This run uses the IHP SG13G2 PDK with a modified .lib file. The gates' delay, capacitance and power values were changed, so the results differ from those of the original IHP SG13G2. The other PDK files (.lef, .gds, wire RC) are unchanged.

**src/rtl/ifetch_buffer_pkg.sv**
```systemverilog
// Shared types and defaults for the instruction prefetch buffer.
package ifetch_buffer_pkg;
  typedef logic [31:0] word_t;

  localparam int    DEPTH_DEF    = 4;
  localparam int    IMEM_AW_DEF  = 8;
  localparam word_t RESET_PC_DEF = 32'h0000_0000;
  // addi x0,x0,0 : what execute substitutes while ins_valid is low
  localparam word_t NOP          = 32'h0000_0013;

  typedef struct packed {
    word_t pc;
    word_t ins;
  } entry_t;
endpackage

```
**src/rtl/ifb_fifo.sv**
```systemverilog
// Synchronous FIFO with pointer wrap and occupancy count; flush beats push/pop.
module ifb_fifo #(
  parameter int DEPTH = 4,
  parameter int W     = 64
) (
  input  logic                     clk,
  input  logic                     rstd,
  input  logic                     push,
  input  logic                     pop,
  input  logic                     flush,
  input  logic [W-1:0]             wdata,
  output logic [W-1:0]             rdata,
  output logic [$clog2(DEPTH):0]   count
);
  localparam int AW = $clog2(DEPTH);

  logic [DEPTH-1:0][W-1:0] mem;
  logic [AW-1:0]           wptr, rptr;
  logic                    do_push, do_pop, empty, full;

  assign empty   = (count == '0);
  assign full    = (count == (AW+1)'(DEPTH));
  assign do_pop  = pop && !empty;
  assign do_push = push && (!full || do_pop);
  assign rdata   = empty ? '0 : mem[rptr];

  always_ff @(posedge clk) begin
    if (!rstd || flush) begin
      wptr  <= '0;
      rptr  <= '0;
      count <= '0;
    end else begin
      if (do_push) begin
        mem[wptr] <= wdata;
        wptr      <= wptr + 1'b1;
      end
      if (do_pop) rptr <= rptr + 1'b1;
      count <= count + (AW+1)'(do_push) - (AW+1)'(do_pop);
    end
  end
endmodule

```
**src/rtl/ifetch_buffer.sv**
```systemverilog
// Fetch PC generation, one-deep response tracking and redirect handling in front of ifb_fifo.
module ifetch_buffer
  import ifetch_buffer_pkg::*;
#(
  parameter int    DEPTH    = DEPTH_DEF,
  parameter int    IMEM_AW  = IMEM_AW_DEF,
  parameter word_t RESET_PC = RESET_PC_DEF
) (
  input  logic               clk,
  input  logic               rstd,
  output logic               imem_req,
  output logic [IMEM_AW-1:0] imem_addr,
  input  logic [31:0]        imem_rdata,
  input  logic               redirect,
  input  logic [31:0]        redirect_pc,
  output logic               ins_valid,
  output logic [31:0]        ins,
  output logic [31:0]        ins_pc,
  input  logic               ins_ready
);
  localparam int CW = $clog2(DEPTH) + 1;

  word_t         fpc, resp_pc;
  logic          inflight;
  logic [CW-1:0] cnt;
  logic          issue, push, pop;
  entry_t        head, wentry;

  // occupancy plus the outstanding response must leave room; pre-pop count on purpose
  assign issue = rstd && !redirect &&
                 (({1'b0, cnt} + (CW+1)'(inflight)) < (CW+1)'(DEPTH));

  assign imem_req  = issue;
  assign imem_addr = fpc[IMEM_AW-1:0];

  assign push       = inflight && !redirect;
  assign pop        = ins_valid && ins_ready;
  assign wentry.pc  = resp_pc;
  assign wentry.ins = imem_rdata;

  assign ins_valid = (cnt != '0);
  assign ins       = head.ins;
  assign ins_pc    = head.pc;

  always_ff @(posedge clk) begin
    if (!rstd) begin
      fpc      <= RESET_PC;
      inflight <= 1'b0;
      resp_pc  <= '0;
    end else if (redirect) begin
      fpc      <= redirect_pc;
      inflight <= 1'b0;
    end else begin
      inflight <= issue;
      if (issue) begin
        fpc     <= fpc + 32'd1;
        resp_pc <= fpc;
      end
    end
  end

  ifb_fifo #(.DEPTH(DEPTH), .W($bits(entry_t))) u_fifo (
    .clk   (clk),
    .rstd  (rstd),
    .push  (push),
    .pop   (pop),
    .flush (redirect),
    .wdata (wentry),
    .rdata (head),
    .count (cnt)
  );
endmodule
```
**config.mk**
```make
export PLATFORM = ihp-sg13g2
export DESIGN_NAME = ifetch_buffer
export DESIGN_NICKNAME = d
export VERILOG_FILES = /design/src/rtl/ifetch_buffer_pkg.sv /design/src/rtl/ifb_fifo.sv /design/src/rtl/ifetch_buffer.sv
export SDC_FILE = /design/constraint.sdc
export NUM_CORES = 1
export LEC_CHECK = 0
export BUFFER_PORTS_ARGS = -buffer_cell sg13g2_buf_4
export CAP_MARGIN = 20
export CELL_PAD_IN_SITES_DETAIL_PLACEMENT = 1
export CELL_PAD_IN_SITES_GLOBAL_PLACEMENT = 2
export CORE_ASPECT_RATIO = 0.75
export CORE_MARGIN = 17
export CORE_UTILIZATION = 45
export CTS_CLUSTER_DIAMETER = 60
export CTS_CLUSTER_SIZE = 8
export DETAILED_ROUTE_END_ITERATION = 12
export LIB_FILES = /design/modified/sg13g2_stdcell_typ_1p20V_25C.lib
export PLACE_DENSITY_LB_ADDON = 0.1
export SLEW_MARGIN = 15
export SYNTH_ARGS = -nofsm -noshare
export SYNTH_HDL_FRONTEND = slang
export SYNTH_SLANG_ARGS = --single-unit
```
**constraint.sdc**
```tcl
create_clock -name clk -period 3.6 [get_ports clk]
set_input_delay 0 -clock clk [delete_from_list [all_inputs] [get_ports clk]]
set_output_delay 0 -clock clk [all_outputs]
set_load 0.03 [all_outputs]
```
**ihp-sg13g2_excerpts/config.mk**
```make
# Excerpt of ihp-sg13g2/config.mk
# A value set with ?= is a default, which the design's own settings replace.
export DONT_USE_CELLS += \
sg13g2_lgcp_1 \
sg13g2_sighold \
sg13g2_slgcp_1 \
sg13g2_dfrbp_2
export IO_PLACER_V ?= Metal2
export IO_PLACER_H ?= Metal3
export CORE_MARGIN ?= 17.5
export PLACE_DENSITY ?= 0.65
export MIN_ROUTING_LAYER    ?= Metal2
export MAX_ROUTING_LAYER    ?= Metal5
```
**ihp-sg13g2_excerpts/tech.lef**
```lef
# Excerpt of ihp-sg13g2/lef/sg13g2_tech.lef
LAYER Metal1
  TYPE ROUTING ;
  DIRECTION HORIZONTAL ;
  PITCH 0.42 ;
  WIDTH 0.16 ;
END Metal1
LAYER Metal2
  TYPE ROUTING ;
  DIRECTION VERTICAL ;
  PITCH 0.48 ;
  WIDTH 0.20 ;
END Metal2
LAYER Metal3
  TYPE ROUTING ;
  DIRECTION HORIZONTAL ;
  PITCH 0.42 ;
  WIDTH 0.20 ;
END Metal3
LAYER Metal4
  TYPE ROUTING ;
  DIRECTION VERTICAL ;
  PITCH 0.48 ;
  WIDTH 0.20 ;
END Metal4
LAYER Metal5
  TYPE ROUTING ;
  DIRECTION HORIZONTAL ;
  PITCH 0.42 ;
  WIDTH 0.20 ;
END Metal5
# Excerpt of ihp-sg13g2/lef/sg13g2_stdcell.lef
SITE CoreSite
  CLASS CORE ;
  SIZE 0.48 BY 3.78 ;
END CoreSite
```
**ihp-sg13g2_excerpts/setRC.tcl**
```tcl
# Excerpt of ihp-sg13g2/setRC.tcl
# Resistance in kohm and capacitance in pF, per um of wire. Final timing uses extracted values instead.
set_layer_rc -layer Metal2 -resistance 2.53519E-03 -capacitance 1.69121E-04
set_layer_rc -layer Metal3 -resistance 1.54329E-03 -capacitance 1.82832E-04
set_layer_rc -layer Metal4 -resistance 6.31424E-04 -capacitance 1.66454E-04
set_layer_rc -layer Metal5 -resistance 6.84051E-04 -capacitance 8.57431E-05
set_wire_rc -signal -resistance 2.07259E-03 -capacitance 1.73072E-04
set_wire_rc -clock -resistance 2.48603E-03 -capacitance 1.44812E-04
```
**ihp-sg13g2_excerpts/modified/cells.lib**
```liberty
/* modified .lib: these are not the original PDK's values */
/* Excerpt of the modified library that the flow read. It holds, for a selection of cell families,
   the type with the most instances after synthesis of run 1. It also covers part of the worst setup
   path after synthesis of run 1. Some of that path's arcs have their delay table, with only the
   index points near the path's slews and loads. Of an arc's conditions, only those that set its
   delay on the path are kept. Further tables are examples, with their first few index points only.
   Other cells, attributes and tables are omitted. */
/* /design/modified/sg13g2_stdcell_typ_1p20V_25C.lib (modified) */
library (sg13g2_stdcell_typ_1p20V_25C) {
  delay_model : table_lookup;
  capacitive_load_unit (1,pf);
  leakage_power_unit : "1pW";
  time_unit : "1ns";
  voltage_unit : "1V";
  nom_voltage : 1.2;
  power_lut_template (POWER_7x7ds1) {
    variable_1 : input_transition_time;
    variable_2 : total_output_net_capacitance;
  }
  lu_table_template (TIMING_DELAY_7x7ds1) {
    variable_1 : input_net_transition;
    variable_2 : total_output_net_capacitance;
  }
  power_lut_template (passive_POWER_7x1ds1) {
    variable_1 : input_transition_time;
  }
  cell (sg13g2_a21oi_1) {
    area : 9.072;
    cell_leakage_power : 45.7908;
    pin (Y) {
      direction : "output";
      function : "!((A1*A2)+B1)";
      max_capacitance : 0.3;
      timing () {
        related_pin : "A2";
        timing_sense : negative_unate;
        timing_type : combinational;
        cell_rise (TIMING_DELAY_7x7ds1) {
          index_1 ("0.0186, 0.0966, 0.174");
          index_2 ("0.001, 0.0234");
          values ( \
            "0.0450553, 0.15289", \
            "0.0681621, 0.180102", \
            "0.0821115, 0.20293" \
          );
        }
      }
    }
    pin (A1) {
      direction : "input";
      capacitance : 0.00331531;
    }
    pin (A2) {
      direction : "input";
      capacitance : 0.00335444;
    }
    pin (B1) {
      direction : "input";
      capacitance : 0.00316612;
    }
  }
  cell (sg13g2_and2_1) {
    area : 9.072;
    cell_leakage_power : 61.9245;
    pin (X) {
      direction : "output";
      function : "(A*B)";
      max_capacitance : 0.3;
      internal_power () {
        related_pin : "B";
        rise_power (POWER_7x7ds1) {
          index_1 ("0.0186, 0.0966");
          index_2 ("0.001, 0.0234, 0.039");
          values ( \
            "0.00762843, 0.00802133, 0.00802362", \
            "0.00738776, 0.00773947, 0.00783351" \
          );
        }
      }
    }
    pin (A) {
      direction : "input";
      capacitance : 0.00300022;
    }
    pin (B) {
      direction : "input";
      capacitance : 0.00299262;
    }
  }
  cell (sg13g2_and4_1) {
    area : 14.5152;
    pin (X) {
      direction : "output";
      function : "(A*B*C*D)";
      max_capacitance : 0.3;
      timing () {
        related_pin : "C";
        timing_sense : positive_unate;
        timing_type : combinational;
        cell_rise (TIMING_DELAY_7x7ds1) {
          index_1 ("0.0186, 0.0966");
          index_2 ("0.001, 0.0234, 0.039");
          values ( \
            "0.161456, 0.260481, 0.314174", \
            "0.195142, 0.294512, 0.348584" \
          );
        }
      }
    }
    pin (A) {
      direction : "input";
      capacitance : 0.00279633;
    }
    pin (B) {
      direction : "input";
      capacitance : 0.00294503;
    }
    pin (C) {
      direction : "input";
      capacitance : 0.0029396;
    }
    pin (D) {
      direction : "input";
      capacitance : 0.002949;
    }
  }
  cell (sg13g2_buf_1) {
    area : 7.2576;
    cell_leakage_power : 59.5712;
    pin (X) {
      direction : "output";
      function : "A";
      max_capacitance : 0.3;
    }
    pin (A) {
      direction : "input";
      capacitance : 0.00228602;
    }
  }
  cell (sg13g2_buf_8) {
    area : 23.5872;
    pin (X) {
      direction : "output";
      function : "A";
      max_capacitance : 2.4;
      timing () {
        related_pin : "A";
        timing_sense : positive_unate;
        timing_type : combinational;
        cell_rise (TIMING_DELAY_7x7ds1) {
          index_1 ("0.0186, 0.0966");
          index_2 ("0.001, 0.1872, 0.312");
          values ( \
            "0.0575465, 0.132572, 0.177755", \
            "0.0964889, 0.172726, 0.217755" \
          );
        }
      }
    }
    pin (A) {
      direction : "input";
      capacitance : 0.00865144;
    }
  }
  cell (sg13g2_dfrbpq_1) {
    area : 48.9888;
    cell_leakage_power : 178.681;
    pin (Q) {
      direction : "output";
      function : "IQ";
      max_capacitance : 0.3;
      timing () {
        related_pin : "CLK";
        timing_sense : non_unate;
        timing_type : rising_edge;
        cell_rise (TIMING_DELAY_7x7ds1) {
          index_1 ("0.0186, 0.0966, 0.174");
          index_2 ("0.001, 0.0234");
          values ( \
            "0.121923, 0.172814", \
            "0.151229, 0.202568", \
            "0.171251, 0.222495" \
          );
        }
      }
    }
    pin (CLK) {
      direction : "input";
      capacitance : 0.00279738;
      internal_power () {
        rise_power (passive_POWER_7x1ds1) {
          index_1 ("0.0186, 0.0966");
          values ( \
            "0.00839557, 0.00810198" \
          );
        }
      }
    }
    pin (D) {
      direction : "input";
      capacitance : 0.00143382;
    }
    pin (RESET_B) {
      direction : "input";
      capacitance : 0.00513753;
    }
    ff (IQ,IQN) {
      clear : "RESET_B'";
      clocked_on : "CLK";
      next_state : "D";
    }
  }
  cell (sg13g2_inv_1) {
    area : 5.4432;
    cell_leakage_power : 25.2013;
    pin (Y) {
      direction : "output";
      function : "!(A)";
      max_capacitance : 0.3;
      timing () {
        related_pin : "A";
        timing_sense : negative_unate;
        timing_type : combinational;
        cell_rise (TIMING_DELAY_7x7ds1) {
          index_1 ("0.0186, 0.0966, 0.174");
          index_2 ("0.001, 0.0234");
          values ( \
            "0.0240607, 0.0993294", \
            "0.0466051, 0.149033", \
            "0.0578674, 0.188405" \
          );
        }
      }
    }
    pin (A) {
      direction : "input";
      capacitance : 0.00286745;
    }
  }
  cell (sg13g2_mux2_1) {
    area : 18.144;
    cell_leakage_power : 108.389;
    pin (X) {
      direction : "output";
      function : "(!S*A0)+(S*A1)";
      max_capacitance : 0.3;
      timing () {
        related_pin : "S";
        timing_sense : negative_unate;
        timing_type : combinational;
        when : "(A0 * !A1)";
        cell_fall (TIMING_DELAY_7x7ds1) {
          index_1 ("0.0966, 0.174");
          index_2 ("0.001, 0.0234");
          values ( \
            "0.170272, 0.235617", \
            "0.191333, 0.256561" \
          );
        }
      }
      internal_power () {
        related_pin : "S";
        rise_power (POWER_7x7ds1) {
          index_1 ("0.0186, 0.0966");
          index_2 ("0.001, 0.0234");
          values ( \
            "0.0102568, 0.0106868", \
            "0.0101535, 0.0105618" \
          );
        }
      }
    }
    pin (A0) {
      direction : "input";
      capacitance : 0.0035313;
    }
    pin (A1) {
      direction : "input";
      capacitance : 0.00366345;
    }
    pin (S) {
      direction : "input";
      capacitance : 0.00641389;
    }
  }
  cell (sg13g2_nand2_1) {
    area : 7.2576;
    cell_leakage_power : 56.8719;
    pin (Y) {
      direction : "output";
      function : "!(A*B)";
      max_capacitance : 0.3;
    }
    pin (A) {
      direction : "input";
      capacitance : 0.00398258;
    }
    pin (B) {
      direction : "input";
      capacitance : 0.00410981;
    }
  }
  cell (sg13g2_nand4_1) {
    area : 10.8864;
    pin (Y) {
      direction : "output";
      function : "!(A*B*C*D)";
      max_capacitance : 0.3;
      timing () {
        related_pin : "D";
        timing_sense : negative_unate;
        timing_type : combinational;
        cell_fall (TIMING_DELAY_7x7ds1) {
          index_1 ("0.0186, 0.0966, 0.174");
          index_2 ("0.001, 0.0234");
          values ( \
            "0.0605581, 0.19045", \
            "0.0794196, 0.211689", \
            "0.092345, 0.228808" \
          );
        }
      }
    }
    pin (A) {
      direction : "input";
      capacitance : 0.00396202;
    }
    pin (B) {
      direction : "input";
      capacitance : 0.00415427;
    }
    pin (C) {
      direction : "input";
      capacitance : 0.00418012;
    }
    pin (D) {
      direction : "input";
      capacitance : 0.00413909;
    }
  }
  cell (sg13g2_nor2_1) {
    area : 7.2576;
    cell_leakage_power : 43.9495;
    pin (Y) {
      direction : "output";
      function : "!(A+B)";
      max_capacitance : 0.3;
    }
    pin (A) {
      direction : "input";
      capacitance : 0.00361841;
    }
    pin (B) {
      direction : "input";
      capacitance : 0.00347368;
    }
  }
  cell (sg13g2_nor4_2) {
    area : 21.7728;
    pin (Y) {
      direction : "output";
      function : "!(A+B+C+D)";
      max_capacitance : 0.6;
      timing () {
        related_pin : "C";
        timing_sense : negative_unate;
        timing_type : combinational;
        cell_rise (TIMING_DELAY_7x7ds1) {
          index_1 ("0.0186, 0.0966");
          index_2 ("0.001, 0.0468");
          values ( \
            "0.0896598, 0.359176", \
            "0.112862, 0.384776" \
          );
        }
      }
    }
    pin (A) {
      direction : "input";
      capacitance : 0.00685307;
    }
    pin (B) {
      direction : "input";
      capacitance : 0.00680342;
    }
    pin (C) {
      direction : "input";
      capacitance : 0.00674975;
    }
    pin (D) {
      direction : "input";
      capacitance : 0.00658542;
    }
  }
  cell (sg13g2_o21ai_1) {
    area : 9.072;
    cell_leakage_power : 51.9224;
    pin (Y) {
      direction : "output";
      function : "!((A1+A2)*B1)";
      max_capacitance : 0.3;
      timing () {
        related_pin : "A1";
        timing_sense : negative_unate;
        timing_type : combinational;
        cell_rise (TIMING_DELAY_7x7ds1) {
          index_1 ("0.0186, 0.0966");
          index_2 ("0.001, 0.0234, 0.039");
          values ( \
            "0.0581521, 0.194555, 0.287956", \
            "0.082953, 0.222748, 0.316395" \
          );
        }
      }
    }
    pin (A1) {
      direction : "input";
      capacitance : 0.00343898;
    }
    pin (A2) {
      direction : "input";
      capacitance : 0.00340741;
    }
    pin (B1) {
      direction : "input";
      capacitance : 0.00327382;
    }
  }
  cell (sg13g2_or3_1) {
    area : 12.7008;
    cell_leakage_power : 52.4269;
    pin (X) {
      direction : "output";
      function : "(A+B+C)";
      max_capacitance : 0.3;
      timing () {
        related_pin : "A";
        timing_sense : positive_unate;
        timing_type : combinational;
        cell_rise (TIMING_DELAY_7x7ds1) {
          index_1 ("0.0186, 0.0966, 0.174");
          index_2 ("0.001, 0.0234");
          values ( \
            "0.0768221, 0.157314", \
            "0.125476, 0.206438", \
            "0.158554, 0.240816" \
          );
        }
      }
    }
    pin (A) {
      direction : "input";
      capacitance : 0.00370975;
    }
    pin (B) {
      direction : "input";
      capacitance : 0.00361451;
    }
    pin (C) {
      direction : "input";
      capacitance : 0.0034364;
    }
  }
  cell (sg13g2_tiehi) {
    area : 7.2576;
    cell_leakage_power : 23.2264;
    pin (L_HI) {
      direction : "output";
      function : "1";
    }
  }
  cell (sg13g2_xnor2_1) {
    area : 14.5152;
    cell_leakage_power : 87.6452;
    pin (Y) {
      direction : "output";
      function : "!(A^B)";
      max_capacitance : 0.3;
      timing () {
        related_pin : "A";
        timing_sense : non_unate;
        timing_type : combinational;
        cell_rise (TIMING_DELAY_7x7ds1) {
          index_1 ("0.0186, 0.0966, 0.174");
          index_2 ("0.001, 0.0234");
          values ( \
            "0.0614676, 0.210649", \
            "0.0925897, 0.246999", \
            "0.111923, 0.278395" \
          );
        }
      }
    }
    pin (A) {
      direction : "input";
      capacitance : 0.00528448;
    }
    pin (B) {
      direction : "input";
      capacitance : 0.00478301;
    }
  }
}
```
# results with the modified .lib
== Use of the excerpt's cells after synthesis of run 1 ==
{| class="wikitable"
|+ Instances and area
! cell !! number !! total area (sq um)
|-
| dfrbpq_1 || 328 || 16068.3
|-
| mux2_1 || 269 || 4880.7
|-
| nand2_1 || 93 || 675.0
|-
| and2_1 || 81 || 734.8
|-
| a21oi_1 || 59 || 535.2
|-
| buf_1 || 39 || 283.0
|-
| nor2_1 || 23 || 166.9
|-
| o21ai_1 || 22 || 199.6
|-
| nand4_1 || 15 || 163.3
|-
| inv_1 || 15 || 81.6
|-
| buf_8 || 14 || 330.2
|-
| xnor2_1 || 9 || 130.6
|-
| and4_1 || 8 || 116.1
|-
| nor4_2 || 4 || 87.1
|-
| or3_1 || 2 || 25.4
|-
| tiehi || 1 || 7.3
|-
| types not in the excerpt (21) || 191 || 3851.5
|-
| all cells || 1173 || 28336.8
|}

== Slew, load and delay along the worst setup path after synthesis of run 1 ==
OpenSTA, ideal clock, no wires.

* Kind: reg-to-reg
* Clock arrival at the launching flip-flop: 0.0000 ns

{| class="wikitable"
|+ Arcs
! cell !! pins !! edges !! input slew (ns) !! fanout !! load (pF) !! cell delay (ns) !! arrival at the output (ns)
|-
| dfrbpq_1 || CLK->Q || rise->rise || 0.0000 || 2 || 0.0111 || 0.1379 || 0.1379
|-
| buf_8 || A->X || rise->rise || 0.0436 || 6 || 0.0226 || 0.0788 || 0.2167
|-
| and4_1 || C->X || rise->rise || 0.0267 || 1 || 0.0027 || 0.1724 || 0.3891
|-
| buf_2 || A->X || rise->rise || 0.0449 || 4 || 0.0165 || 0.0953 || 0.4844
|-
| nand4_1 || D->Y || rise->fall || 0.0474 || 2 || 0.0072 || 0.1035 || 0.5879
|-
| buf_4 || A->X || fall->fall || 0.0870 || 10 || 0.0573 || 0.1388 || 0.7267
|-
| nor4_2 || C->Y || fall->rise || 0.0604 || 1 || 0.0065 || 0.1344 || 0.8612
|-
| mux2_1 || S->X || rise->fall || 0.1293 || 1 || 0.0033 || 0.1859 || 1.0471
|-
| a21oi_1 || A2->Y || fall->rise || 0.0366 || 1 || 0.0014 || 0.0524 || 1.0995
|}

* Arrival: 1.0995 ns
* Required time: 3.5036 ns
* Slack: 2.4040 ns

# results with the modified .lib
==> impl_table.tex, run 1 <==
\begin{tabular}{lr}
\hline
Metric & Value \\
\hline
\multicolumn{2}{l}{\textbf{Detailed routing}} \\
Detailed-route wire length & 53110 µm \\
Drt drc & 0 \\
Detailed Routing Iterations Pass 1 & 4 \\
Vias & 10064 \\
Remaining antenna violation count after routing & 0 \\
Via-per-instance ratio & 5.676 \\
Post-DR wirelength/cell & 29.95 µm \\
Drt first-iter violations & 390 \\
\multicolumn{2}{l}{\textbf{Logic synthesis}} \\
Fraction of the yosys area taken by sequential cells & 0.5670 \\
Most common flop cell mapped by yosys & dfrbpq\_1 \\
Cell type contributing the most total cell area after synthesis & dfrbpq\_1 \\
Multiplexer fraction of the synthesized cell area & 0.2583 \\
FF+latch count, synth & 328 \\
Netlist area before placement & 28340 µm² \\
Most used standard cells in the synthesized netlist & dfrbpq\_1, mux2\_1, nand2\_1 \\
Synthesized instance count & 1173 \\
Leading post-synthesis cells by cell area & dfrbpq\_1, mux2\_1, mux4\_1, and2\_1, nand2\_1 \\
Area share of the leading cell type in the synthesized netlist & 0.5670 \\
Xor/xnor share of the synthesized area & 0.005635 \\
Compound-gate portion of the synthesized area & 0.03302 \\
Distinct cells, synth & 37 \\
Simple-gate share of the synthesized area & 0.08791 \\
Synthesis Warnings & 1 \\
Syn\_area\_per\_cell & 24.16 µm² \\
Most numerous cell in the Yosys netlist & dfrbpq\_1 \\
Main combinational cell family by area after synthesis & multiplexers \\
\multicolumn{2}{l}{\textbf{Clock tree}} \\
Clock sink count & 328 \\
Number of buffers between clock root and the deepest sink & 3 \\
Number of H-tree levels & 3 \\
Clock transition at path regs & 20 ps \\
TritonCTS clock tree & done \\
CTS buffer count & 53 \\
Root cell of the clock tree & buf\_16 \\
Skew-Pair Late Insertion Delay & 290 ps \\
\multicolumn{2}{l}{\textbf{STA}} \\
Final hold violation count & 0 \\
Setup TNS & 0 ps \\
Tightest slew margin relative to the limit & 0.7704 \\
Number of max-fanout violations in the final report & 0 \\
Setup skew after layout & 4.427 ps \\
Transition time at the pin with the least slew margin & 575.7 ps \\
RSZ-0062 raised after global routing & false \\
Minimum clock period after layout & 1959 ps \\
Hold slack final & 253.9 ps \\
Finish-stage setup viols & 0 \\
Final period utilization & 0.5443 \\
Slew Limit Fails & 0 \\
Max Freq & 510.4 MHz \\
\multicolumn{2}{l}{\textbf{Power}} \\
Switch Pwr & 1441 µW \\
Static power due to leakage & 0.7016 µW \\
Internal power consumption & 7356 µW \\
Clock share of power & 0.489 \\
Switching part of the total power & 0.1637 \\
Pwr dens & 243.9 nW/µm² \\
Total power & 8798 µW \\
Peak ir drop on the vdd network & 0.004295 V \\
Reg power frac & 0.453 \\
Combinational Power Share & 0.058 \\
\multicolumn{2}{l}{\textbf{Critical path}} \\
CP max FO & 7 \\
Cell occurring most often along the worst timing path & buf\_1 \\
Cell family with the largest share of critical-path delay & buffers and inverters \\
Depth of the worst register-to-register path & 6 \\
Required @ worst endpoint & 3600 ps \\
Register-to-register setup slack & 1840 ps \\
CP peak stage delay & 480 ps \\
Capturing point of the worst reg2reg path & u\_fifo.mem[57] \\
Worst reg2reg startpoint & u\_fifo.count[1] \\
Standard cell with the maximum stage delay on the critical path & buf\_1 \\
Arrival time of data at the critical path endpoint & 1960 ps \\
Buffers \& Inverters on Critical Path & 3 \\
Type of the worst setup path & reg -> out \\
Critical Path End Type & primary output \\
Logic depth of the worst path, buffers included & 5 \\
Critical path launch point type & flip-flop \\
Ordered cell list for the critical path & buf\_1, buf\_1, mux4\_1, and2\_1, buf\_4 \\
\multicolumn{2}{l}{\textbf{Placement}} \\
Input/output buffers & 141 \\
Routability cong. & 0.4834 \\
Detailed placement HPWL & 39780 µm \\
Area of placed instances & 32270 µm² \\
\multicolumn{2}{l}{\textbf{Cells and area}} \\
Post-route standard cell area excluding fillers & 36080 µm² \\
Area added between synthesis and finish & 27.31\% \\
Number of nets at the end of the flow & 1829 \\
Final Util & 0.5888 \\
Final antenna diode count & 0 \\
Share of cells above drive strength 1 & 0.1230 \\
\multicolumn{2}{l}{\textbf{Floorplanning}} \\
Area enclosed by the die boundary & 81370 µm² \\
Width of the die & 323.8 µm \\
Placement Rows & 56 \\
Tap Cells & 0 \\
Height of the chip & 251.3 µm \\
Core Footprint & 61270 µm² \\
Num ports & 142 \\
Initial cell density of the core & 0.4625 \\
\multicolumn{2}{l}{\textbf{Hold path}} \\
Startpoint of the most critical hold path & redirect\_pc[27] \\
Worst Hold Path EP & fpc[27] \\
Hold Crit Depth & 4 \\
HP Class & in -> reg \\
\multicolumn{2}{l}{\textbf{GRT}} \\
Global-route total usage across every layer & 0.08653 \\
Largest net degree at the start of global routing & 9 \\
Number of global-route vias before repair & 11713 \\
Initial antenna violation count & 0 \\
GRT overflow & 0 \\
Global-route wire length before repair & 83430 µm \\
\multicolumn{2}{l}{\textbf{Job}} \\
Number of max-cap violations & 0 \\
\multicolumn{2}{l}{\textbf{Outcome}} \\
Outcome & completed \\
\hline
\end{tabular}
power by group through the flow:
stage / clock, µW / combinational, µW / sequential (µW)
after floorplan: 0 / 332 / 3980
after global placement: 0 / 438 / 4020
after detailed placement: 0 / 442 / 4020
after CTS: 4340 / 505 / 3990
after global routing: 4470 / 551 / 4000
final: 4300 / 507 / 3990
worst max-delay path by stage:
| stage | startpoint | endpoint | slack (ps) |
|---|---|---|---|
| finish | u_fifo.rptr[0] | ins[6] | 1640 |
| global route | u_fifo.count[1] | ins_pc[9] | 1430 |
| CTS | u_fifo.rptr[0] | ins_pc[15] | 1590 |
| detailed placement | rstd | resp_pc[6] | 1810 |
| global placement | rstd | resp_pc[6] | 1820 |
| floorplan | fpc[2] | fpc[18] | 2400 |
registers in the layout, indices dropped and copies added, names as in the netlist:
register / flops
fpc: 32
u_fifo.count: 3
u_fifo.mem: 256
u_fifo.wptr: 2
inflight: 1
resp_pc: 32
u_fifo.rptr: 2
cells in the final DEF (no fill, tap or decap), types with 2 or more instances in the layout:
cell type	instances
a221oi_1	3
nor3_2	4
nor3_1	11
a22oi_1	12
nand2_1	93
nand4_1	15
and4_1	8
xnor2_1	9
tiehi	328
nor4_2	4
a21oi_1	59
mux4_1	64
or3_1	2
nand2b_1	5
inv_2	2
inv_4	3
buf_8	3
buf_16	57
nand3_1	17
o21ai_1	22
nor2_1	23
nor2b_1	2
and2_1	81
and3_1	2
xor2_1	2
buf_1	106
nor4_1	5
mux2_1	269
dfrbpq_1	328
buf_4	141
inv_1	18
dlygate4sd3_1	67
layer usage:
layer	GRT usage	up-vias	wire (µm)
Metal4	0	4	309
Metal3	0.1511	54	25530
Metal5	0	-	14
Metal2	0.1994	4630	27260
Metal1	-	5376	-
repair_timing:
action / 4_1_cts / 5_1_grt
hold buffers: 67 / 0
endpoints found under the hold margin: 164 / 0
setup buffers: 0 / 0
resized for setup: 0 / 0
cell type report:
cell class	instances	area (µm²)
Clock buffer	60	2656
Inverter	16	92.53
Clock inverter	7	52.62
Timing Repair Buffer	315	3919
Multi-Input combinational cell	719	10910
Fill cell	3516	25190
Sequential cell	328	16070
Tie cell	328	2380
worst register-to-register path, stage by stage, from the launching register on:
cell	delay, ps
dfrbpq_1	200
nor2_1	70
a21oi_2	150
and4_1	400
buf_1	310
buf_1	320
mux2_1	220
per-stage QoR:
| stage | std cells | setup slack, ps |
|---|---|---|
| 2_1_floorplan | 1500 | 2404 |
| 3_3_place_gp | 1639 | 1824 |
| 3_5_place_dp | 1639 | 1809 |
| 4_1_cts | 1773 | 1586 |
| 5_1_grt | 1773 | 1433 |
| 6_report | 1773 | 1641 |
cells by family (layout without fill, tap and decap cells):
kind of cell              count (synthesis)  after routing
AOI/OAI and AO/OA                        98             98
xor gates and xnor gates                 11             11
buffers and inverters                   125            398
DFF                                     328            328
muxes                                   333            333
other                                     1            328
and+or+nand+nor                         277            277
No activity file was read; power rests on OpenSTA's default activity.
==> run 2: changes to the inputs <==
--- a/config.mk
+++ b/config.mk
@@ -5,13 +5,14 @@
 export SDC_FILE = /design/constraint.sdc
 export NUM_CORES = 1
 export LEC_CHECK = 0
+export ABC_AREA = 1
 export BUFFER_PORTS_ARGS = -buffer_cell sg13g2_buf_4
 export CAP_MARGIN = 20
 export CELL_PAD_IN_SITES_DETAIL_PLACEMENT = 1
 export CELL_PAD_IN_SITES_GLOBAL_PLACEMENT = 2
 export CORE_ASPECT_RATIO = 0.75
 export CORE_MARGIN = 17
-export CORE_UTILIZATION = 45
+export CORE_UTILIZATION = 36
 export CTS_CLUSTER_DIAMETER = 60
 export CTS_CLUSTER_SIZE = 8
 export DETAILED_ROUTE_END_ITERATION = 12
==> constraint.sdc (replaced) <==
create_clock -name clk -period 1.8 [get_ports clk]
set_input_delay 0 -clock clk [delete_from_list [all_inputs] [get_ports clk]]
set_output_delay 0 -clock clk [all_outputs]
set_load 0.03 [all_outputs]
# results with the modified .lib
==> run 2 against run 1 <==
The run now ends with setup timing unresolved. Largest power group unchanged. Power grew 110%. Non-clock buffer count grew 148. Hold slack lost 170 ps. Core utilization shrank 9.9 points. Via count grew 34%. Sequential power grew 100%. Count of clock-buffer cells in the layout grew 2.
==> impl_table.tex, run 2 <==
\begin{tabular}{lr}
\hline
Metric & Value \\
\hline
\multicolumn{2}{l}{\textbf{GRT}} \\
Number of global-route vias before repair & 14895 \\
Largest net degree at the start of global routing & 9 \\
Initial antenna violation count & 0 \\
GRT overflow & 0 \\
Global-route total usage across every layer & 0.08263 \\
Global-route wire length before repair & 98460 µm \\
\multicolumn{2}{l}{\textbf{Cells and area}} \\
Commonest non-fill, non-tap cell in the layout & o21ai\_1 \\
Commonest non-fill, non-tap cells in the layout & o21ai\_1, tiehi, dfrbpq\_1 \\
Number of flip-flops in the largest register & 256 \\
Registers with the most flip-flops & u\_fifo.mem x256, fpc x32, resp\_pc x32 \\
Area added between synthesis and finish & 33.52\% \\
Share of cells above drive strength 1 & 0.1098 \\
Reg with most FFs & u\_fifo.mem \\
Number of nets at the end of the flow & 2568 \\
Fill cell total of the finished layout & 5229 \\
Final Util & 0.4898 \\
Final antenna diode count & 0 \\
\multicolumn{2}{l}{\textbf{Clock tree}} \\
Clock sink count & 328 \\
Skew-Pair Late Insertion Delay & 290 ps \\
Number of buffers between clock root and the deepest sink & 3 \\
Clock transition at path regs & 30 ps \\
TritonCTS clock tree & done \\
Root cell of the clock tree & buf\_16 \\
Number of H-tree levels & 3 \\
CTS buffer count & 56 \\
\multicolumn{2}{l}{\textbf{STA}} \\
Max Freq & 519.7 MHz \\
Hold slack final & 88.94 ps \\
Minimum clock period after layout & 1924 ps \\
Final WS setup & -124.0 ps \\
Tightest slew margin relative to the limit & 0.8873 \\
RSZ-0062 raised after global routing & true \\
Final hold violation count & 0 \\
Finish-stage setup viols & 6 \\
Number of max-fanout violations in the final report & 0 \\
Final period utilization & 1.069 \\
Setup skew after layout & 9.578 ps \\
Transition time at the pin with the least slew margin & 282.7 ps \\
Slew Limit Fails & 0 \\
Setup TNS & -511.2 ps \\
\multicolumn{2}{l}{\textbf{Logic synthesis}} \\
Area share of the leading cell type in the synthesized netlist & 0.5711 \\
Fraction of the yosys area taken by sequential cells & 0.5711 \\
Netlist area before placement & 28140 µm² \\
FF+latch count, synth & 328 \\
Syn\_area\_per\_cell & 15.70 µm² \\
Most numerous cell in the Yosys netlist & o21ai\_1 \\
Synthesis Warnings & 1 \\
Cell type contributing the most total cell area after synthesis & dfrbpq\_1 \\
Most used standard cells in the synthesized netlist & o21ai\_1, dfrbpq\_1, nand2\_1 \\
Distinct cells, synth & 24 \\
Synthesized instance count & 1792 \\
Leading post-synthesis cells by cell area & dfrbpq\_1, o21ai\_1, nand2\_1, a21oi\_1, nand2b\_1 \\
Most common flop cell mapped by yosys & dfrbpq\_1 \\
\multicolumn{2}{l}{\textbf{Detailed routing}} \\
Vias & 13469 \\
Detail Route Metal4 WL & 378 µm \\
Post-DR wirelength/cell & 24.59 µm \\
Via-per-instance ratio & 5.341 \\
Routed Metal2 length & 33110 µm \\
Detailed Routing Iterations Pass 1 & 4 \\
Wire length on Metal3 & 28530 µm \\
Drt first-iter violations & 386 \\
Detailed-route wire length & 62030 µm \\
Drt drc & 0 \\
Remaining antenna violation count after routing & 0 \\
\multicolumn{2}{l}{\textbf{Floorplanning}} \\
Area enclosed by the die boundary & 98520 µm² \\
Core Footprint & 76700 µm² \\
Placement Rows & 63 \\
Initial cell density of the core & 0.3668 \\
Tap Cells & 0 \\
Height of the chip & 276.1 µm \\
Num ports & 142 \\
Width of the die & 356.8 µm \\
\multicolumn{2}{l}{\textbf{Hold path}} \\
HP Class & in -> reg \\
Hold Crit Depth & 4 \\
Startpoint of the most critical hold path & redirect \\
Worst Hold Path EP & fpc[30] \\
\multicolumn{2}{l}{\textbf{Critical path}} \\
Required @ worst endpoint & 1990 ps \\
CP max FO & 5 \\
Critical path launch point type & flip-flop \\
Critical Path End Type & flip-flop \\
Type of the worst setup path & reg -> reg \\
Register-to-register setup slack & -120 ps \\
Depth of the worst register-to-register path & 19 \\
Arrival time of data at the critical path endpoint & 2110 ps \\
Worst reg2reg startpoint & fpc[0] \\
Capturing point of the worst reg2reg path & fpc[26] \\
\multicolumn{2}{l}{\textbf{Power}} \\
Combinational Power Share & 0.077 \\
Internal power consumption & 15060 µW \\
Switching part of the total power & 0.1800 \\
Static power due to leakage & 1.017 µW \\
Switch Pwr & 3306 µW \\
Clock share of power & 0.482 \\
Reg power frac & 0.441 \\
Pwr dens & 489.0 nW/µm² \\
Total power & 18370 µW \\
Peak ir drop on the vdd network & 0.009803 V \\
\multicolumn{2}{l}{\textbf{Placement}} \\
Input/output buffers & 141 \\
Detailed placement HPWL & 47330 µm \\
Worst Setup Slack post-DPL & -102.3 ps \\
Routability cong. & 0.4718 \\
\multicolumn{2}{l}{\textbf{Outcome}} \\
Outcome & finished with violations \\
Violated checks & setup timing \\
\multicolumn{2}{l}{\textbf{Job}} \\
Number of max-cap violations & 0 \\
\hline
\end{tabular}
## run 2: timing repair
item                                   CTS  global route
pin swaps                                4             3
gates resized for setup                  5            18
endpoints found under the hold margin  163             0
setup endpoints to repair                7            29
setup buffers                           16            10
hold buffers                            70             0
## run 2: how the worst max path moves through the flow
stage,from,to,slack [ps]
6_report,fpc[0],fpc[26],-120
2_1_floorplan,fpc[0],fpc[31],-220
5_1_grt,fpc[1],fpc[26],-370
3_3_place_gp,fpc[1],fpc[31],-80
3_5_place_dp,fpc[1],fpc[30],-100
4_1_cts,fpc[0],fpc[30],-90
## run 2: per-layer routing
metal | GRT usage | vias to the layer above | share of wire
Metal1 | - | 7317 | -
Metal2 | 0.1934 | 6077 | 0.53
Metal3 | 0.1417 | 73 | 0.46
Metal4 | 0 | 2 | 0.0061
Metal5 | 0 | - | 0.00013
## run 2: cell families after synthesis
logic type,after synthesis,synth area share
flip-flops,328,0.5711
buffers and inverters,305,0.06933
AND/OR/NAND/NOR,572,0.1667
other,1,0.0002580
AO/OA/AOI/OAI,580,0.1895
XOR/XNOR,6,0.003096
## run 2: final cells by class
class                   count  area [µm²]  share of cell area
multi-input cells        1158       10140              0.2698
repair buffers            463        5244              0.1396
clock inverters            18       125.2            0.003333
flip-flops and latches    328       16070              0.4278
inverters                 165       905.4             0.02410
tie cells                 328        2380             0.06337
clock buffers              62        2703             0.07196
## run 2: metrics by stage
stage | instances | cell area (µm²)
after floorplan | 2119 | 30510
after global placement | 2354 | 33380
after detailed placement | 2355 | 33390
after CTS | 2521 | 37490
after global routing | 2522 | 37570
final | 2522 | 37570
## run 2: critical path, stage by stage, from the launching register on
cell and delay [ps]:
dfrbpq_2 150, nand2_2 40, nor2b_2 60, nand4_1 110, nor2b_2 80, nand4_1 120, nor2b_2 90, nand4_1 120
nor2b_2 80, nand4_1 120, nor2b_2 80, nand4_1 120, nor2b_2 80, nand4_1 120, nor2b_2 120, buf_2 120
inv_2 40, buf_1 80, nand3_1 30, a21oi_1 50
## run 2: power groups by stage
| stage | combinational (µW) | sequential (µW) | clock [µW] |
|---|---|---|---|
| 5_1_grt | 1580 | 8130 | 9250 |
| 4_1_cts | 1420 | 8100 | 8960 |
| 6_report | 1420 | 8100 | 8850 |
| 3_5_place_dp | 1290 | 8160 | 0 |
| 2_1_floorplan | 853 | 8110 | 0 |
| 3_3_place_gp | 1270 | 8150 | 0 |
==> run 3: changes to the inputs <==
--- a/config.mk
+++ b/config.mk
@@ -10,7 +10,6 @@
 export CAP_MARGIN = 20
 export CELL_PAD_IN_SITES_DETAIL_PLACEMENT = 1
 export CELL_PAD_IN_SITES_GLOBAL_PLACEMENT = 2
-export CORE_ASPECT_RATIO = 0.75
 export CORE_MARGIN = 17
 export CORE_UTILIZATION = 36
 export CTS_CLUSTER_DIAMETER = 60
# results with the modified .lib
==> run 3 against run 2 <==
The run still ends with setup timing unresolved. Count of clock-buffer cells in the layout fell by 4. Combinational power fell by 3%. Final cell count fell by 0.16%. Cell area fell by 0.71%. Critical path type unchanged.
==> impl_table.tex, run 3 (synthesized netlist as in run 2, its figures left out) <==
\begin{tabular}{lr}
\hline
Metric & Value \\
\hline
\multicolumn{2}{l}{\textbf{Outcome}} \\
Outcome & finished with violations \\
Violated checks & setup timing \\
\multicolumn{2}{l}{\textbf{Critical path}} \\
CP max FO & 6 \\
Critical path launch point type & flip-flop \\
Required @ worst endpoint & 1990 ps \\
Critical Path End Type & flip-flop \\
Type of the worst setup path & reg -> reg \\
Arrival time of data at the critical path endpoint & 2100 ps \\
\multicolumn{2}{l}{\textbf{GRT}} \\
Global-route wire length before repair & 95130 µm \\
Initial antenna violation count & 0 \\
Number of global-route vias before repair & 14640 \\
Global-route total usage across every layer & 0.07987 \\
GRT overflow & 0 \\
Largest net degree at the start of global routing & 9 \\
\multicolumn{2}{l}{\textbf{Cells and area}} \\
Number of flip-flops in the largest register & 256 \\
Registers with the most flip-flops & u\_fifo.mem x256, fpc x32, resp\_pc x32 \\
Commonest non-fill, non-tap cell in the layout & o21ai\_1 \\
Share of cells above drive strength 1 & 0.1009 \\
Number of nets at the end of the flow & 2564 \\
Area added between synthesis and finish & 32.57\% \\
Final Util & 0.4847 \\
Final antenna diode count & 0 \\
Post-layout instance count excluding filler cells & 2518 \\
Reg with most FFs & u\_fifo.mem \\
Commonest non-fill, non-tap cells in the layout & o21ai\_1, tiehi, dfrbpq\_1 \\
\multicolumn{2}{l}{\textbf{Placement}} \\
DP Cell Count & 2360 \\
Input/output buffers & 141 \\
Routability cong. & 0.4885 \\
Detailed placement HPWL & 45700 µm \\
Worst Setup Slack post-DPL & -143.1 ps \\
\multicolumn{2}{l}{\textbf{STA}} \\
Finish-stage setup viols & 7 \\
Transition time at the pin with the least slew margin & 315.6 ps \\
Minimum clock period after layout & 1904 ps \\
Setup skew after layout & 5.949 ps \\
Final WS setup & -104.0 ps \\
RSZ-0062 raised after global routing & true \\
Final period utilization & 1.058 \\
Slew Limit Fails & 0 \\
Max Freq & 525.2 MHz \\
Number of max-fanout violations in the final report & 0 \\
Tightest slew margin relative to the limit & 0.8741 \\
Final hold violation count & 0 \\
Setup TNS & -436.9 ps \\
\multicolumn{2}{l}{\textbf{Detailed routing}} \\
Detailed Routing Iterations Pass 1 & 4 \\
Drt first-iter violations & 386 \\
Vias & 13168 \\
Post-DR wirelength/cell & 23.65 µm \\
Drt drc & 0 \\
Detailed-route wire length & 59550 µm \\
Remaining antenna violation count after routing & 0 \\
Via-per-instance ratio & 5.230 \\
\multicolumn{2}{l}{\textbf{Clock tree}} \\
TritonCTS clock tree & done \\
Clock sink count & 328 \\
Number of H-tree levels & 3 \\
Clock transition at path regs & 30 ps \\
Skew-Pair Late Insertion Delay & 290 ps \\
Number of buffers between clock root and the deepest sink & 3 \\
Root cell of the clock tree & buf\_16 \\
CTS buffer count & 56 \\
\multicolumn{2}{l}{\textbf{Power}} \\
Pwr dens & 485.1 nW/µm² \\
Peak ir drop on the vdd network & 0.007454 V \\
Static power due to leakage & 1.026 µW \\
Total power & 18090 µW \\
\multicolumn{2}{l}{\textbf{Floorplanning}} \\
Num ports & 142 \\
Core Footprint & 76950 µm² \\
Area enclosed by the die boundary & 98320 µm² \\
Initial cell density of the core & 0.3656 \\
Width of the die & 313.6 µm \\
Height of the chip & 313.6 µm \\
Placement Rows & 73 \\
Tap Cells & 0 \\
\multicolumn{2}{l}{\textbf{Job}} \\
Number of max-cap violations & 0 \\
\multicolumn{2}{l}{\textbf{Hold path}} \\
HP Class & in -> reg \\
\hline
\end{tabular}
run 3: cell count changes in the layout (fill, tap and decap cells not counted), moves of 4 or more:
cell	delta
buf_1	+17
buf_2	-8
buf_8	-8
buf_4	-5
dlygate4sd3_1	-4
run 3: report_power, final:
| part | internal, µW | switching, µW |
|---|---|---|
| registers | 7930 | 164 |
| logic | 684 | 701 |
| clock network | 6230 | 2380 |
run 3: worst paths after layout:
path / from / to / slack (ps) / depth (start not counted)
setup / recovery: fpc[0] / fpc[31] / -100 / 18
hold / removal: redirect / fpc[17] / 110 / 4
setup reg to reg: fpc[0] / fpc[31] / -100 / 18
hold reg to reg: u_fifo.mem[186] / u_fifo.mem[186] / 220 / 2
run 3: final cells by class:
| type | instances | area, µm² |
|---|---|---|
| multi-input cells | 1158 | 10120 |
| inverters | 165 | 905.4 |
| tie cells | 328 | 2380 |
| repair buffers | 459 | 5062 |
| clock buffers | 58 | 2609 |
| flip-flops and latches | 328 | 16070 |
| clock inverters | 22 | 150.6 |
| fillers | 5270 | 39650 |
run 3: critical path: stages (launching register included):
cell      delay [ps]
dfrbpq_2         150
nand2_2           50
nor2b_2           60
nand4_1          120
nor2b_2           80
nand4_1          110
nor2b_2           90
nand4_1          130
nor2b_2           80
nand4_1          120
nor2b_2           80
nand4_1          130
nor2b_2           80
nand4_1          110
nor2b_2          150
buf_1            120
nand4_1           70
nand3_1           50
a21oi_2           40
run 3: what timing repair did:
item / in CTS / in global routing
setup buffers: 9 / 6
endpoints found under the hold margin: 162 / 1
setup endpoints to repair: 8 / 36
hold buffers: 65 / 1
pin swaps: 3 / 5
gates resized for setup: 4 / 9
run 3: layer usage:
metal,wire length [µm],GRT usage,vias up
Metal1,-,-,7313
Metal2,32260,0.1901,5815
Metal3,27040,0.1345,40
Metal4,253,0,0
Metal5,0,0,-
run 3: through the flow:
stage          hold slack (ps)  instance area [µm²]
3_3_place_gp             194.4                33340
4_1_cts                  3.577                37240
5_1_grt                  75.82                37300
6_report                 105.8                37300
3_5_place_dp             197.3                33350
2_1_floorplan            94.81                30510
